## config.mk

```make
export PLATFORM = asap7
export DESIGN_NAME = lsu_unit
export DESIGN_NICKNAME = d
export VERILOG_FILES = /design/src/rtl/lsu_unit.sv
export SDC_FILE = /design/constraint.sdc
export NUM_CORES = 1
export LEC_CHECK = 0
export ABC_AREA = 1
export BUFFER_PORTS_ARGS = -buffer_cell BUFx4_ASAP7_75t_R
export CORE_ASPECT_RATIO = 1.2
export CORE_UTILIZATION = 43
export CORNER = TC
export DETAILED_ROUTE_END_ITERATION = 16
export PLACE_DENSITY = 0.8
export SYNTH_ARGS = -nofsm -noshare
export SYNTH_HDL_FRONTEND = slang
export SYNTH_SLANG_ARGS = --single-unit
export TNS_END_PERCENT = 20
```

## constraint.sdc

```tcl
# times in ps, capacitances in fF
create_clock -name clk -period 205 [get_ports clk]
set_input_delay 20.5 -clock clk [delete_from_list [all_inputs] [get_ports clk]]
set_output_delay 20.5 -clock clk [all_outputs]
set_load 2 [all_outputs]
```

## src/rtl/lsu_unit.sv

```systemverilog
// RV32 load/store unit: passes the effective address to data memory, lane-aligns
// store data, builds byte enables, extends load data and records misaligned faults.
module lsu_unit #(
    parameter int WIDTH = 32
) (
    input  logic             clk,
    input  logic             rst,
    input  logic [WIDTH-1:0] alu_result,
    input  logic [WIDTH-1:0] write_data,
    input  logic             mem_write,
    input  logic             mem_read,
    input  logic [2:0]       funct3,
    input  logic [WIDTH-1:0] mem_rdata,
    input  logic             fault_clear,
    output logic [WIDTH-1:0] mem_addr,
    output logic [WIDTH-1:0] mem_wdata,
    output logic             mem_we,
    output logic             mem_re,
    output logic [3:0]       mem_be,
    output logic [WIDTH-1:0] load_data,
    output logic             misaligned,
    output logic             fault_valid,
    output logic [WIDTH-1:0] fault_addr,
    output logic             fault_store
);

    logic [1:0]       off;
    logic [4:0]       shamt;
    logic             req;
    logic             is_byte;
    logic             is_half;
    logic             is_word;
    logic             is_reserved;
    logic [3:0]       be_raw;
    logic [WIDTH-1:0] lane;

    logic             fault_valid_reg;
    logic             fault_valid_next;
    logic [WIDTH-1:0] fault_addr_reg;
    logic [WIDTH-1:0] fault_addr_next;
    logic             fault_store_reg;
    logic             fault_store_next;

    assign off   = alu_result[1:0];
    assign shamt = {off, 3'b000};
    assign req   = mem_write | mem_read;

    assign mem_addr  = alu_result;
    assign mem_we    = mem_write;
    assign mem_re    = mem_read;
    assign mem_wdata = write_data << shamt;

    always_comb begin
        is_byte     = 1'b0;
        is_half     = 1'b0;
        is_word     = 1'b0;
        is_reserved = 1'b0;
        case (funct3)
            3'b000, 3'b100: is_byte     = 1'b1;
            3'b001, 3'b101: is_half     = 1'b1;
            3'b010:         is_word     = 1'b1;
            default:        is_reserved = 1'b1;
        endcase
    end

    assign misaligned = req & (is_reserved
                             | (is_half & off[0])
                             | (is_word & (off != 2'b00)));

    always_comb begin
        be_raw = 4'b0000;
        if (is_byte) begin
            be_raw = 4'b0001 << off;
        end else if (is_half) begin
            be_raw = 4'b0011 << off;
        end else if (is_word) begin
            be_raw = 4'b1111;
        end
    end

    // Misaligned accesses still drive we/re; the lanes are what get suppressed.
    assign mem_be = (req && !misaligned) ? be_raw : 4'b0000;

    assign lane = mem_rdata >> shamt;

    always_comb begin
        load_data = '0;
        if (mem_read && !misaligned) begin
            case (funct3)
                3'b000:  load_data = {{(WIDTH-8){lane[7]}}, lane[7:0]};
                3'b100:  load_data = {{(WIDTH-8){1'b0}}, lane[7:0]};
                3'b001:  load_data = {{(WIDTH-16){lane[15]}}, lane[15:0]};
                3'b101:  load_data = {{(WIDTH-16){1'b0}}, lane[15:0]};
                3'b010:  load_data = mem_rdata;
                default: load_data = '0;
            endcase
        end
    end

    // First fault sticks until cleared; a clear in the same cycle beats a new capture.
    always_comb begin
        fault_valid_next = fault_valid_reg;
        fault_addr_next  = fault_addr_reg;
        fault_store_next = fault_store_reg;
        if (fault_clear) begin
            fault_valid_next = 1'b0;
        end else if (misaligned && !fault_valid_reg) begin
            fault_valid_next = 1'b1;
            fault_addr_next  = alu_result;
            fault_store_next = mem_write;
        end
    end

    always_ff @(posedge clk or posedge rst) begin
        if (rst) begin
            fault_valid_reg <= 1'b0;
            fault_addr_reg  <= '0;
            fault_store_reg <= 1'b0;
        end else begin
            fault_valid_reg <= fault_valid_next;
            fault_addr_reg  <= fault_addr_next;
            fault_store_reg <= fault_store_next;
        end
    end

    assign fault_valid = fault_valid_reg;
    assign fault_addr  = fault_addr_reg;
    assign fault_store = fault_store_reg;

endmodule

```

==> metrics.txt, run 1 <==
# TYPE chip_impl_metric gauge
chip_impl_metric{name="netlist-cell-type-count",unit=""} 21
chip_impl_metric{name="post-route-drc-count",unit=""} 0
chip_impl_info{name="cell_type_with_the_highest_occurrence_count_on_the_critical_path",value="AOI21x1_ASAP7_75t_R"} 1
chip_impl_info{name="critPathLaunchType",value="primary input"} 1
chip_impl_metric{name="clk_pin_slew",unit="ps"} 20
chip_impl_info{name="grt_setup_unrepaired",value="yes"} 1
chip_impl_metric{name="syn_avg_cell_area",unit="um^2"} 0.109
chip_impl_metric{name="synth.yosys.seq_area_share",unit="%"} 23.2
chip_impl_metric{name="final_period_util",unit="%"} 101
chip_impl_info{name="run_status",value="complete, but fails checks"} 1
chip_impl_metric{name="antenna_cells_inserted",unit=""} 0
chip_impl_metric{name="vias_post_dr",unit=""} 5541
chip_impl_metric{name="synth.ff_latch_count",unit=""} 34
chip_impl_metric{name="multiInputGateArea",unit="um^2"} 33.2
chip_impl_metric{name="final_design_area_no_fill",unit="um^2"} 90.0
chip_impl_metric{name="power.density_cell_area",unit="nW/um^2"} 9880
chip_impl_metric{name="syn2layout_area_growth",unit="%"} 62.2
chip_impl_metric{name="report.final.hold_viol_count",unit=""} 0
chip_impl_metric{name="initial_core_util",unit="%"} 44.3
chip_impl_metric{name="drv_slew",unit=""} 0
chip_impl_metric{name="last_weighted_congestion_value_of_the_routability_driven_placer",unit=""} 0.569
chip_impl_metric{name="m3_length",unit="um"} 863
chip_impl_info{name="synth_most_common_cell",value="OAI21x1_ASAP7_75t_R"} 1
chip_impl_info{name="netlist_top_cells_count",value="OAI21x1_ASAP7_75t_R (90), INVx1_ASAP7_75t_R (88), BUFx2_ASAP7_75t_R (56)"} 1
chip_impl_info{name="tritoncts",value="built"} 1
chip_impl_metric{name="grt_use_total",unit="%"} 11.7
chip_impl_metric{name="achievable-frequency",unit="MHz"} 4820
chip_impl_metric{name="num-nets-final",unit=""} 919
chip_impl_metric{name="detail-route-antenna-nets",unit=""} 0
chip_impl_info{name="setup.worst_path.end_class",value="output pin"} 1
chip_impl_metric{name="die_h",unit="um"} 14.4
chip_impl_metric{name="period_minus_slack",unit="ps"} 207
chip_impl_metric{name="max_slew_margin",unit="%"} 67.6
chip_impl_metric{name="slowest_delay",unit="ps"} 32
chip_impl_metric{name="number_of_max_cap_violations",unit=""} 0
chip_impl_metric{name="synth_top_area_share",unit="%"} 23.2
chip_impl_metric{name="wp_buf_inv",unit=""} 3
chip_impl_metric{name="cts.htree.levels",unit=""} 2
chip_impl_metric{name="timing.setup.tns",unit="ps"} -9.23
chip_impl_metric{name="m4WireLength",unit="um"} 249
chip_impl_metric{name="syn_area",unit="um^2"} 55.5
chip_impl_metric{name="leakagePower",unit="nW"} 83.6
chip_impl_info{name="violations",value="negative setup slack"} 1
chip_impl_metric{name="fp.coreArea",unit="um^2"} 125
chip_impl_metric{name="worst-r2r-setup-slack",unit="ps"} 10
chip_impl_metric{name="wire_length_of_the_first_global_routing_pass",unit="mm"} 2.75
chip_impl_metric{name="critPathArrivalTime",unit="ps"} 187
chip_impl_metric{name="drt-pass1-iter-count",unit=""} 2
chip_impl_info{name="synth_top_cell_by_area",value="DFFASRHQNx1_ASAP7_75t_R"} 1
chip_impl_info{name="primary_flip_flop_cell_chosen_by_synthesis_mapping",value="DFFASRHQNx1_ASAP7_75t_R"} 1
chip_impl_metric{name="num-fill-cells",unit=""} 615
chip_impl_metric{name="cts-root-to-sink-buffers",unit=""} 2
chip_impl_metric{name="drt-total-wl",unit="mm"} 1.72
chip_impl_info{name="cp_slowest_cell",value="NAND2x2_ASAP7_75t_R"} 1
chip_impl_metric{name="wire_per_inst",unit="um"} 1.90
chip_impl_metric{name="timing.critical_path.required",unit="ps"} 185
chip_impl_info{name="crit_type",value="in2out"} 1
chip_impl_metric{name="clkLatencyLatePin",unit="ps"} 54
chip_impl_metric{name="placementRows",unit=""} 45
chip_impl_metric{name="synthesis.instances",unit=""} 511
chip_impl_metric{name="timing_worst_slew_pin_value",unit="ps"} 104
chip_impl_metric{name="worst_slack",unit="ps"} -2.36
chip_impl_metric{name="share_of_post_route_cells_with_drive_strength_above_1",unit="%"} 48.7
chip_impl_metric{name="postSynth.asyncResetShare",unit="%"} 100
chip_impl_metric{name="global_route.overflow_total",unit=""} 0
chip_impl_metric{name="clock_sink_count",unit=""} 34
chip_impl_metric{name="clock_skew",unit="ps"} 1.94
chip_impl_metric{name="dp_worst_setup_slack",unit="ps"} -29.9
chip_impl_metric{name="m2Wirelength",unit="um"} 504
chip_impl_metric{name="setup-violations-final",unit=""} 6
chip_impl_metric{name="pin_count_of_the_biggest_net_entering_global_routing",unit=""} 35
chip_impl_metric{name="detailedRoute.firstIterationViolations",unit=""} 84
chip_impl_metric{name="cts_inserted_buffers",unit=""} 5
chip_impl_metric{name="first_global_vias",unit=""} 5610
chip_impl_metric{name="largest_reg_flops",unit=""} 32
chip_impl_metric{name="pin_count",unit=""} 241
chip_impl_metric{name="dp.final_hpwl",unit="mm"} 1.40
chip_impl_info{name="hold_path.class",value="in2async"} 1
chip_impl_info{name="root_buffer",value="BUFx4_ASAP7_75t_R"} 1
chip_impl_info{name="cells_along_the_critical_path",value="BUFx12f, NOR2x2, AOI21x1, NOR2x1, NAND2x2, BUFx6f, AOI21x1, BUFx4f"} 1
chip_impl_info{name="synthTopCellsByArea",value="DFFASRHQNx1_ASAP7_75t_R (23%), OAI21x1_ASAP7_75t_R (19%), AOI21x1_ASAP7_75t_R (10%)"} 1
chip_impl_metric{name="design.die.area",unit="um^2"} 179
chip_impl_metric{name="vias_per_cell",unit=""} 6.12
chip_impl_metric{name="chipWidth",unit="um"} 12.4
chip_impl_metric{name="ir_worst_vdd",unit="mV"} 5.69
chip_impl_metric{name="report.power.total",unit="W"} 0.000890
chip_impl_metric{name="synth_warnings",unit=""} 1
chip_impl_metric{name="crit_fanout",unit=""} 7
chip_impl_info{name="timing.critical_path.max_delay_family",value="buffers and inverters"} 1
chip_impl_metric{name="post_dp_cell_area",unit="um^2"} 83.6
chip_impl_metric{name="area.sequential",unit="um^2"} 12.9
chip_impl_metric{name="place.port_buffers",unit=""} 240
per-layer routing:
layer / GRT usage, % / share of wire (%)
M7: 0 / 0
M5: 4.17 / 6.2
M3: 25.2 / 50
M2: 22.2 / 29
M4: 5.42 / 14
M6: 0 / 0
cell families after synthesis:
kind of cell / count (synthesis) / share of synthesized area [%]
AOI/OAI and AO/OA: 191 / 38.8
buffers and inverters: 160 / 17.9
DFF: 34 / 23.2
other: 1 / 0.0788
and+or+nand+nor: 125 / 20.0
power breakdown:
part	switching (W)	total, W	internal [W]
registers	0.0000119	0.000229	0.000217
logic	0.000270	0.000543	0.000272
clock network	0.0000629	0.000118	0.0000555
worst min-delay path, cell delays in order:
cell and delay (ps):
BUFx4_ASAP7_75t_R 22, INVx1_ASAP7_75t_R 8, BUFx3_ASAP7_75t_R 46
layout make-up:
cell class              count  area share [%]
flip-flops and latches     34            14.3
clock inverters             1          0.0810
multi-input cells         316            36.9
tie cells                  34            1.65
clock buffers               7           0.729
inverters                  92            4.71
well taps                  90            2.92
repair buffers            332            38.7
worst paths after layout:
check | from | cells after the start | to
max reg2reg | fault_valid | 6 | fault_addr[4]
min | rst | 3 | fault_addr[2]
max in group asynchronous | rst | 3 | fault_addr[8]
min in group clk | alu_result[21] | 4 | fault_addr[21]
min reg2reg | fault_valid | 1 | fault_valid
max | funct3[0] | 8 | load_data[10]
what timing repair did:
action	in CTS	in global routing
endpoints found under the setup margin	60	34
gates resized for setup	78	8
pin swaps	16	13
endpoints found under the hold margin	32	0
setup buffers	1	2
hold buffers	33	0
cloned	7	0
cells in the final DEF, fill, tap and decap left out:
| cell type | n |
|---|---|
| AO21x1_ASAP7_75t_R | 35 |
| BUFx2_ASAP7_75t_R | 35 |
| OA211x2_ASAP7_75t_R | 1 |
| AO22x1_ASAP7_75t_R | 16 |
| AOI22x1_ASAP7_75t_R | 1 |
| BUFx3_ASAP7_75t_R | 35 |
| BUFx6f_ASAP7_75t_R | 22 |
| INVx6_ASAP7_75t_R | 1 |
| INVx2_ASAP7_75t_R | 5 |
| AOI21x1_ASAP7_75t_R | 48 |
| AND3x1_ASAP7_75t_R | 14 |
| AND2x2_ASAP7_75t_R | 35 |
| DFFASRHQNx1_ASAP7_75t_R | 34 |
| NOR2x1_ASAP7_75t_R | 30 |
| INVx3_ASAP7_75t_R | 2 |
| BUFx4f_ASAP7_75t_R | 37 |
| NAND2x1_ASAP7_75t_R | 33 |
| NOR2x2_ASAP7_75t_R | 7 |
| TIEHIx1_ASAP7_75t_R | 34 |
| BUFx12f_ASAP7_75t_R | 5 |
| INVx4_ASAP7_75t_R | 1 |
| BUFx4_ASAP7_75t_R | 204 |
| BUFx10_ASAP7_75t_R | 1 |
| NAND2x2_ASAP7_75t_R | 4 |
| AND2x4_ASAP7_75t_R | 2 |
| OAI21x1_ASAP7_75t_R | 90 |
| INVx1_ASAP7_75t_R | 84 |
metrics by stage:
stage	cells	hold WS, ps	util [%]
2_1_floorplan	544	15.1	-
3_3_place_gp	855	39.9	66.7
3_5_place_dp	855	40.4	66.7
4_1_cts	904	6.49	71.5
5_1_grt	906	5.64	71.8
6_report	906	5.83	71.8
(Power assumes the default switching activity.)
==> run 2: changes to the inputs <==
--- a/config.mk
+++ b/config.mk
@@ -11,6 +11,7 @@
 export CORE_UTILIZATION = 43
 export CORNER = TC
 export DETAILED_ROUTE_END_ITERATION = 16
+export MAX_ROUTING_LAYER = M5
 export PLACE_DENSITY = 0.8
 export SYNTH_ARGS = -nofsm -noshare
 export SYNTH_HDL_FRONTEND = slang
==> metrics.txt, run 2 (same netlist as run 1, synthesis figures left out) <==
# TYPE chip_impl_metric gauge
chip_impl_metric{name="placementRows",unit=""} 45
chip_impl_metric{name="vias_post_dr",unit=""} 5668
chip_impl_metric{name="wire_per_inst",unit="um"} 1.95
chip_impl_metric{name="num-fill-cells",unit=""} 612
chip_impl_info{name="root_buffer",value="BUFx4_ASAP7_75t_R"} 1
chip_impl_metric{name="antenna_cells_inserted",unit=""} 0
chip_impl_metric{name="share_of_post_route_cells_with_drive_strength_above_1",unit="%"} 48.6
chip_impl_metric{name="report.power.total",unit="W"} 0.000922
chip_impl_info{name="timing.rr.start",value="fault_valid"} 1
chip_impl_metric{name="cts_inserted_buffers",unit=""} 5
chip_impl_metric{name="last_weighted_congestion_value_of_the_routability_driven_placer",unit=""} 0.631
chip_impl_info{name="hold_path.class",value="in2async"} 1
chip_impl_metric{name="switching_share",unit="%"} 38.0
chip_impl_metric{name="place.port_buffers",unit=""} 240
chip_impl_info{name="violations",value="negative setup slack"} 1
chip_impl_metric{name="syn2layout_area_growth",unit="%"} 62.4
chip_impl_metric{name="cts-root-to-sink-buffers",unit=""} 2
chip_impl_info{name="run_status",value="complete, but fails checks"} 1
chip_impl_metric{name="post-route-drc-count",unit=""} 0
chip_impl_metric{name="clock_sink_count",unit=""} 34
chip_impl_metric{name="clk_pin_slew",unit="ps"} 20
chip_impl_metric{name="report.final.hold_viol_count",unit=""} 0
chip_impl_metric{name="power.density_cell_area",unit="nW/um^2"} 10200
chip_impl_metric{name="critPathArrivalTime",unit="ps"} 188
chip_impl_metric{name="period_minus_slack",unit="ps"} 209
chip_impl_info{name="tritoncts",value="built"} 1
chip_impl_metric{name="wire_length_of_the_first_global_routing_pass",unit="mm"} 2.78
chip_impl_metric{name="final_period_util",unit="%"} 102
chip_impl_metric{name="fp.coreArea",unit="um^2"} 125
chip_impl_metric{name="vias_per_cell",unit=""} 6.26
chip_impl_metric{name="chipWidth",unit="um"} 12.4
chip_impl_metric{name="cts.htree.levels",unit=""} 2
chip_impl_metric{name="detail-route-antenna-nets",unit=""} 0
chip_impl_info{name="critical_path.reg2reg.endpoint",value="fault_addr[4]"} 1
chip_impl_info{name="mostFrequentLayoutCell",value="BUFx4_ASAP7_75t_R"} 1
chip_impl_metric{name="die_h",unit="um"} 14.4
chip_impl_metric{name="clock_skew",unit="ps"} 2.91
chip_impl_metric{name="netSwitchingPower",unit="W"} 0.000351
chip_impl_metric{name="design.die.area",unit="um^2"} 179
chip_impl_metric{name="largest_reg_flops",unit=""} 32
chip_impl_metric{name="achievable-frequency",unit="MHz"} 4790
chip_impl_metric{name="fin_util",unit="%"} 71.9
chip_impl_metric{name="num-nets-final",unit=""} 918
chip_impl_metric{name="max_slew_margin",unit="%"} 63.9
chip_impl_metric{name="worst-r2r-setup-slack",unit="ps"} 10
chip_impl_metric{name="grt_use_total",unit="%"} 15.5
chip_impl_info{name="crit_type",value="in2out"} 1
chip_impl_metric{name="dp.final_hpwl",unit="mm"} 1.42
chip_impl_metric{name="timing.reg2reg.worst_path_depth",unit=""} 6
chip_impl_metric{name="drv_slew",unit=""} 0
chip_impl_metric{name="worst_slack",unit="ps"} -3.65
chip_impl_metric{name="number_of_max_cap_violations",unit=""} 0
chip_impl_metric{name="ir_worst_vdd",unit="mV"} 5.78
chip_impl_metric{name="power_frac_seq",unit="%"} 24.8
chip_impl_metric{name="pin_count",unit=""} 241
chip_impl_metric{name="m4WireLength",unit="um"} 213
chip_impl_metric{name="crit_fanout",unit=""} 7
chip_impl_metric{name="pin_count_of_the_biggest_net_entering_global_routing",unit=""} 35
chip_impl_metric{name="clkLatencyLatePin",unit="ps"} 55
chip_impl_metric{name="finalHoldWorstSlack",unit="ps"} 4.28
chip_impl_info{name="layout_common_cells",value="BUFx4_ASAP7_75t_R (204), OAI21x1_ASAP7_75t_R (90), INVx1_ASAP7_75t_R (84), AOI21x1_ASAP7_75t_R (48)"} 1
chip_impl_info{name="setup.worst_path.end_class",value="output pin"} 1
chip_impl_metric{name="drt-total-wl",unit="mm"} 1.76
chip_impl_metric{name="m3_length",unit="um"} 886
chip_impl_metric{name="combPwrFrac",unit="%"} 59.0
chip_impl_metric{name="drt-pass1-iter-count",unit=""} 3
chip_impl_metric{name="detailedRoute.firstIterationViolations",unit=""} 107
chip_impl_metric{name="setup-violations-final",unit=""} 14
chip_impl_metric{name="leakagePower",unit="nW"} 83.7
chip_impl_metric{name="timing_worst_slew_pin_value",unit="ps"} 116
chip_impl_metric{name="m2Wirelength",unit="um"} 554
chip_impl_metric{name="layoutNonFillerInstCount",unit=""} 905
chip_impl_metric{name="global_route.overflow_total",unit=""} 0
chip_impl_metric{name="initial_core_util",unit="%"} 44.3
chip_impl_metric{name="timing.critical_path.required",unit="ps"} 185
chip_impl_metric{name="dpl.cell_count",unit=""} 855
chip_impl_info{name="grt_setup_unrepaired",value="yes"} 1
chip_impl_info{name="critPathLaunchType",value="primary input"} 1
chip_impl_metric{name="dp_worst_setup_slack",unit="ps"} -31.2
chip_impl_metric{name="clock_power_share",unit="%"} 16.3
chip_impl_metric{name="intPower",unit="W"} 0.000572
chip_impl_metric{name="first_global_vias",unit=""} 5603
run 2: changes by cell type in the layout (fill, tap and decap cells not counted):
cell                 delta
BUFx2_ASAP7_75t_R       -2
BUFx4f_ASAP7_75t_R      -2
BUFx6f_ASAP7_75t_R      +2
AND2x2_ASAP7_75t_R      -1
AND2x4_ASAP7_75t_R      +1
BUFx10_ASAP7_75t_R      +1
BUFx12f_ASAP7_75t_R     -1
BUFx8_ASAP7_75t_R       +1
INVx2_ASAP7_75t_R       -1
INVx4_ASAP7_75t_R       +1
run 2: area by class of cell:
type | count | area [um^2] | area share [%]
sequential | 34 | 12.9 | 14.3
timing repair buffer | 331 | 34.6 | 38.4
clock buffer | 7 | 0.889 | 0.987
tie | 34 | 1.49 | 1.65
tap | 90 | 2.62 | 2.91
multi-input combinational | 316 | 33.3 | 36.9
clock inverter | 1 | 0.0875 | 0.0971
inverter | 92 | 4.26 | 4.72
run 2: power groups by stage:
stage | logic [W] | clock network [W] | registers [W]
after floorplan | 0.000297 | 0 | 0.000232
after global placement | 0.000510 | 0 | 0.000233
after detailed placement | 0.000516 | 0 | 0.000233
after CTS | 0.000545 | 0.000152 | 0.000229
after global routing | 0.000568 | 0.000159 | 0.000230
final | 0.000544 | 0.000150 | 0.000228
run 2: per-layer routing:
| layer | GRT usage, % | share of wire, % | vias up |
|---|---|---|---|
| M7 | - | 0 | - |
| M6 | - | 0 | 0 |
| M5 | 4.26 | 6.2 | 0 |
| M4 | 4.09 | 12 | 121 |
| M3 | 25.8 | 50 | 420 |
| M2 | 23.5 | 31 | 2961 |
| M1 | - | - | 2166 |
run 2: metrics by stage:
| step | setup TNS [ps] | area (um^2) |
|---|---|---|
| floorplan | -0.232 | 57.1 |
| global placement | -1931 | 83.6 |
| detailed placement | -2266 | 83.6 |
| CTS | -24.8 | 90.0 |
| global route | -167 | 90.1 |
| finish | -24.4 | 90.1 |
run 2: critical path, stage by stage:
cell	delay [ps]
BUFx12f_ASAP7_75t_R	14
NOR2x2_ASAP7_75t_R	11
AOI21x1_ASAP7_75t_R	16
NOR2x1_ASAP7_75t_R	20
NAND2x2_ASAP7_75t_R	33
BUFx6f_ASAP7_75t_R	32
AOI21x1_ASAP7_75t_R	13
BUFx4f_ASAP7_75t_R	23
run 2: timing repair:
item                                    in CTS  in global routing
hold buffers                                33                  0
gates cloned                                 7                  0
resized for setup                           84                  3
endpoints found under the hold margin       32                  0
setup buffers                                2                  0
pin swaps                                   13                  6
endpoints found under the setup margin      60                 34
run 2: worst max path at each step:
| stage | from | end | slack, ps |
|---|---|---|---|
| floorplan | fault_valid | fault_addr[25] | -0.2 |
| global placement | alu_result[0] | load_data[14] | -26 |
| detailed placement | alu_result[0] | load_data[28] | -31 |
| CTS | funct3[0] | load_data[13] | -4 |
| global route | alu_result[0] | load_data[10] | -10 |
| finish | alu_result[0] | load_data[13] | -4 |
==> run 3: changes to the inputs <==
--- a/config.mk
+++ b/config.mk
@@ -8,6 +8,7 @@
 export ABC_AREA = 1
 export BUFFER_PORTS_ARGS = -buffer_cell BUFx4_ASAP7_75t_R
 export CORE_ASPECT_RATIO = 1.2
+export CORE_MARGIN = 1.5
 export CORE_UTILIZATION = 43
 export CORNER = TC
 export DETAILED_ROUTE_END_ITERATION = 16
==> metrics.txt, run 3 (same netlist as run 1, synthesis figures left out) <==
# TYPE chip_impl_metric gauge
chip_impl_metric{name="leakagePower",unit="nW"} 86.6
chip_impl_metric{name="clock_power_share",unit="%"} 16.1
chip_impl_metric{name="crit_fanout",unit=""} 5
chip_impl_info{name="cells_along_the_critical_path",value="BUFx6f, NOR2x2, AOI21x1, NOR2x1, NAND2x2, BUFx6f, BUFx12f, AOI21x1, BUFx4f"} 1
chip_impl_metric{name="combPwrFrac",unit="%"} 59.4
chip_impl_metric{name="wire_length_of_the_first_global_routing_pass",unit="mm"} 2.96
chip_impl_metric{name="power.density_cell_area",unit="nW/um^2"} 10200
chip_impl_metric{name="pin_count_of_the_biggest_net_entering_global_routing",unit=""} 35
chip_impl_metric{name="timing.critical_path.required",unit="ps"} 185
chip_impl_metric{name="final_design_area_no_fill",unit="um^2"} 91.4
chip_impl_metric{name="max_slew_margin",unit="%"} 65.8
chip_impl_metric{name="detail-route-antenna-nets",unit=""} 0
chip_impl_metric{name="dpl.cell_count",unit=""} 858
chip_impl_metric{name="num-fill-cells",unit=""} 615
chip_impl_metric{name="drt-total-wl",unit="mm"} 1.90
chip_impl_metric{name="initial_core_util",unit="%"} 44.3
chip_impl_metric{name="achievable-frequency",unit="MHz"} 4790
chip_impl_metric{name="first_global_vias",unit=""} 5699
chip_impl_info{name="crit_type",value="in2out"} 1
chip_impl_metric{name="global_route.overflow_total",unit=""} 0
chip_impl_metric{name="detailedRoute.firstIterationViolations",unit=""} 97
chip_impl_metric{name="cts.htree.levels",unit=""} 2
chip_impl_metric{name="report.power.total",unit="W"} 0.000931
chip_impl_metric{name="m2Wirelength",unit="um"} 594
chip_impl_metric{name="drv_slew",unit=""} 0
chip_impl_metric{name="area.sequential",unit="um^2"} 12.9
chip_impl_info{name="violations",value="negative setup slack"} 1
chip_impl_metric{name="slowest_delay",unit="ps"} 25
chip_impl_metric{name="fp.coreArea",unit="um^2"} 125
chip_impl_info{name="layout_common_cells",value="BUFx4_ASAP7_75t_R (211), OAI21x1_ASAP7_75t_R (90), INVx1_ASAP7_75t_R (84), AOI21x1_ASAP7_75t_R (48), AO21x1_ASAP7_75t_R (35)"} 1
chip_impl_info{name="grt_setup_unrepaired",value="yes"} 1
chip_impl_metric{name="drt-pass1-iter-count",unit=""} 3
chip_impl_metric{name="intPower",unit="W"} 0.000580
chip_impl_metric{name="m3_usage",unit="%"} 23.1
chip_impl_metric{name="largest_reg_flops",unit=""} 32
chip_impl_metric{name="clock_skew",unit="ps"} 1.26
chip_impl_metric{name="finalHoldWorstSlack",unit="ps"} 6.41
chip_impl_info{name="root_buffer",value="BUFx4_ASAP7_75t_R"} 1
chip_impl_metric{name="cts-root-to-sink-buffers",unit=""} 2
chip_impl_metric{name="cts_inserted_buffers",unit=""} 5
chip_impl_metric{name="setup-violations-final",unit=""} 25
chip_impl_metric{name="num-nets-final",unit=""} 926
chip_impl_metric{name="number_of_max_cap_violations",unit=""} 0
chip_impl_metric{name="share_of_post_route_cells_with_drive_strength_above_1",unit="%"} 49.0
chip_impl_metric{name="fin_util",unit="%"} 73.0
chip_impl_metric{name="period_minus_slack",unit="ps"} 209
chip_impl_metric{name="place.port_buffers",unit=""} 240
chip_impl_info{name="mostFrequentLayoutCell",value="BUFx4_ASAP7_75t_R"} 1
chip_impl_info{name="hold_path.class",value="in2async"} 1
chip_impl_metric{name="syn2layout_area_growth",unit="%"} 64.8
chip_impl_metric{name="clkLatencyLatePin",unit="ps"} 53
chip_impl_metric{name="die_h",unit="um"} 15.4
chip_impl_metric{name="timing.reg2reg.worst_path_depth",unit=""} 6
chip_impl_metric{name="grt_use_total",unit="%"} 14.4
chip_impl_metric{name="chipWidth",unit="um"} 13.4
chip_impl_metric{name="grt.m4_usage",unit="%"} 5.19
chip_impl_metric{name="switching_share",unit="%"} 37.6
chip_impl_metric{name="netSwitchingPower",unit="W"} 0.000350
chip_impl_metric{name="vias_per_cell",unit=""} 6.19
chip_impl_metric{name="timing_worst_slew_pin_value",unit="ps"} 109
chip_impl_metric{name="report.final.hold_viol_count",unit=""} 0
chip_impl_metric{name="placementRows",unit=""} 45
chip_impl_metric{name="dp.final_hpwl",unit="mm"} 1.53
chip_impl_metric{name="multiInputGateArea",unit="um^2"} 33.2
chip_impl_metric{name="final_period_util",unit="%"} 102
chip_impl_metric{name="post-route-drc-count",unit=""} 0
chip_impl_metric{name="critPathArrivalTime",unit="ps"} 188
chip_impl_metric{name="design.die.area",unit="um^2"} 206
chip_impl_info{name="tritoncts",value="built"} 1
chip_impl_metric{name="wire_per_inst",unit="um"} 2.08
chip_impl_metric{name="ir_worst_vdd",unit="mV"} 5.94
chip_impl_metric{name="last_weighted_congestion_value_of_the_routability_driven_placer",unit=""} 0.635
chip_impl_metric{name="pin_count",unit=""} 241
chip_impl_info{name="critPathLaunchType",value="primary input"} 1
chip_impl_metric{name="grt_util_m2",unit="%"} 20.7
chip_impl_info{name="run_status",value="complete, but fails checks"} 1
chip_impl_metric{name="layoutNonFillerInstCount",unit=""} 913
chip_impl_metric{name="clk_pin_slew",unit="ps"} 21
chip_impl_metric{name="m3_length",unit="um"} 929
chip_impl_metric{name="post_dp_cell_area",unit="um^2"} 84.0
chip_impl_metric{name="vias_post_dr",unit=""} 5656
chip_impl_metric{name="power_frac_seq",unit="%"} 24.6
chip_impl_metric{name="antenna_cells_inserted",unit=""} 0
chip_impl_info{name="grt_peak_use_layer",value="M3"} 1
chip_impl_info{name="setup.worst_path.end_class",value="output pin"} 1
chip_impl_metric{name="worst_slack",unit="ps"} -3.82
chip_impl_metric{name="m4WireLength",unit="um"} 237
chip_impl_info{name="cp_slowest_cell",value="BUFx6f_ASAP7_75t_R"} 1
chip_impl_metric{name="clock_sink_count",unit=""} 34
[run 3: cell types whose count changed in the layout (fill, tap and decap cells not counted), moves of 2 or more]
cell	before	now
BUFx4f_ASAP7_75t_R	35	33
NOR2x2_ASAP7_75t_R	7	5
INVx3_ASAP7_75t_R	2	0
BUFx12f_ASAP7_75t_R	4	8
NOR2x1_ASAP7_75t_R	30	32
BUFx4_ASAP7_75t_R	204	211
[run 3: final timing paths]
check                               start              to  slack, ps
max in group asynchronous             rst  fault_addr[17]        167
max reg2reg                   fault_valid   fault_addr[5]         10
max                             funct3[2]   load_data[13]         -4
min reg2reg                 fault_addr[9]   fault_addr[9]         64
min                                   rst   fault_addr[5]          6
min in group clk           alu_result[14]  fault_addr[14]          7
[run 3: layout make-up]
cell class                      instances  area share (%)
Clock buffer                            8            1.05
Inverter                               92            4.67
Multi-Input combinational cell        316            36.3
Sequential cell                        34            14.1
Tap cell                               90            2.87
Tie cell                               34            1.63
Timing Repair Buffer                  339            39.4
[run 3: per-stage QoR]
| stage | setup TNS [ps] | setup WS, ps |
|---|---|---|
| after floorplan | -0.232 | -0.232 |
| after global placement | -2098 | -29.2 |
| after detailed placement | -2282 | -33.1 |
| after CTS | -12.1 | -5.81 |
| after global routing | -235 | -9.82 |
| final | -31.0 | -3.82 |
[run 3: timing repair]
action,in CTS,in global routing
endpoints found under the setup margin,60,35
cloned,8,0
setup buffers,6,0
pin swaps,12,7
resized for setup,80,7
hold buffers,33,0
hold endpoints to repair,32,0
[run 3: routing by layer]
metal / part of all wire (%) / vias to the layer above
M1: - / 2182
M6: 0 / 0
M3: 49 / 434
M2: 31 / 2908
M5: 7.3 / 0
M4: 12 / 132
M7: 0 / -
[run 3: power groups by stage]
stage / combinational, W / clock, W / sequential, W
final: 0.000553 / 0.000150 / 0.000228
after global routing: 0.000578 / 0.000158 / 0.000231
after CTS: 0.000555 / 0.000151 / 0.000229
after detailed placement: 0.000520 / 0 / 0.000234
after global placement: 0.000514 / 0 / 0.000233
after floorplan: 0.000297 / 0 / 0.000232
[run 3: worst max-delay path, delay by kind of cell]
family          cells  cell delay [ps]
buf+inv             4               80
simple gates        3               54
compound gates      2               30
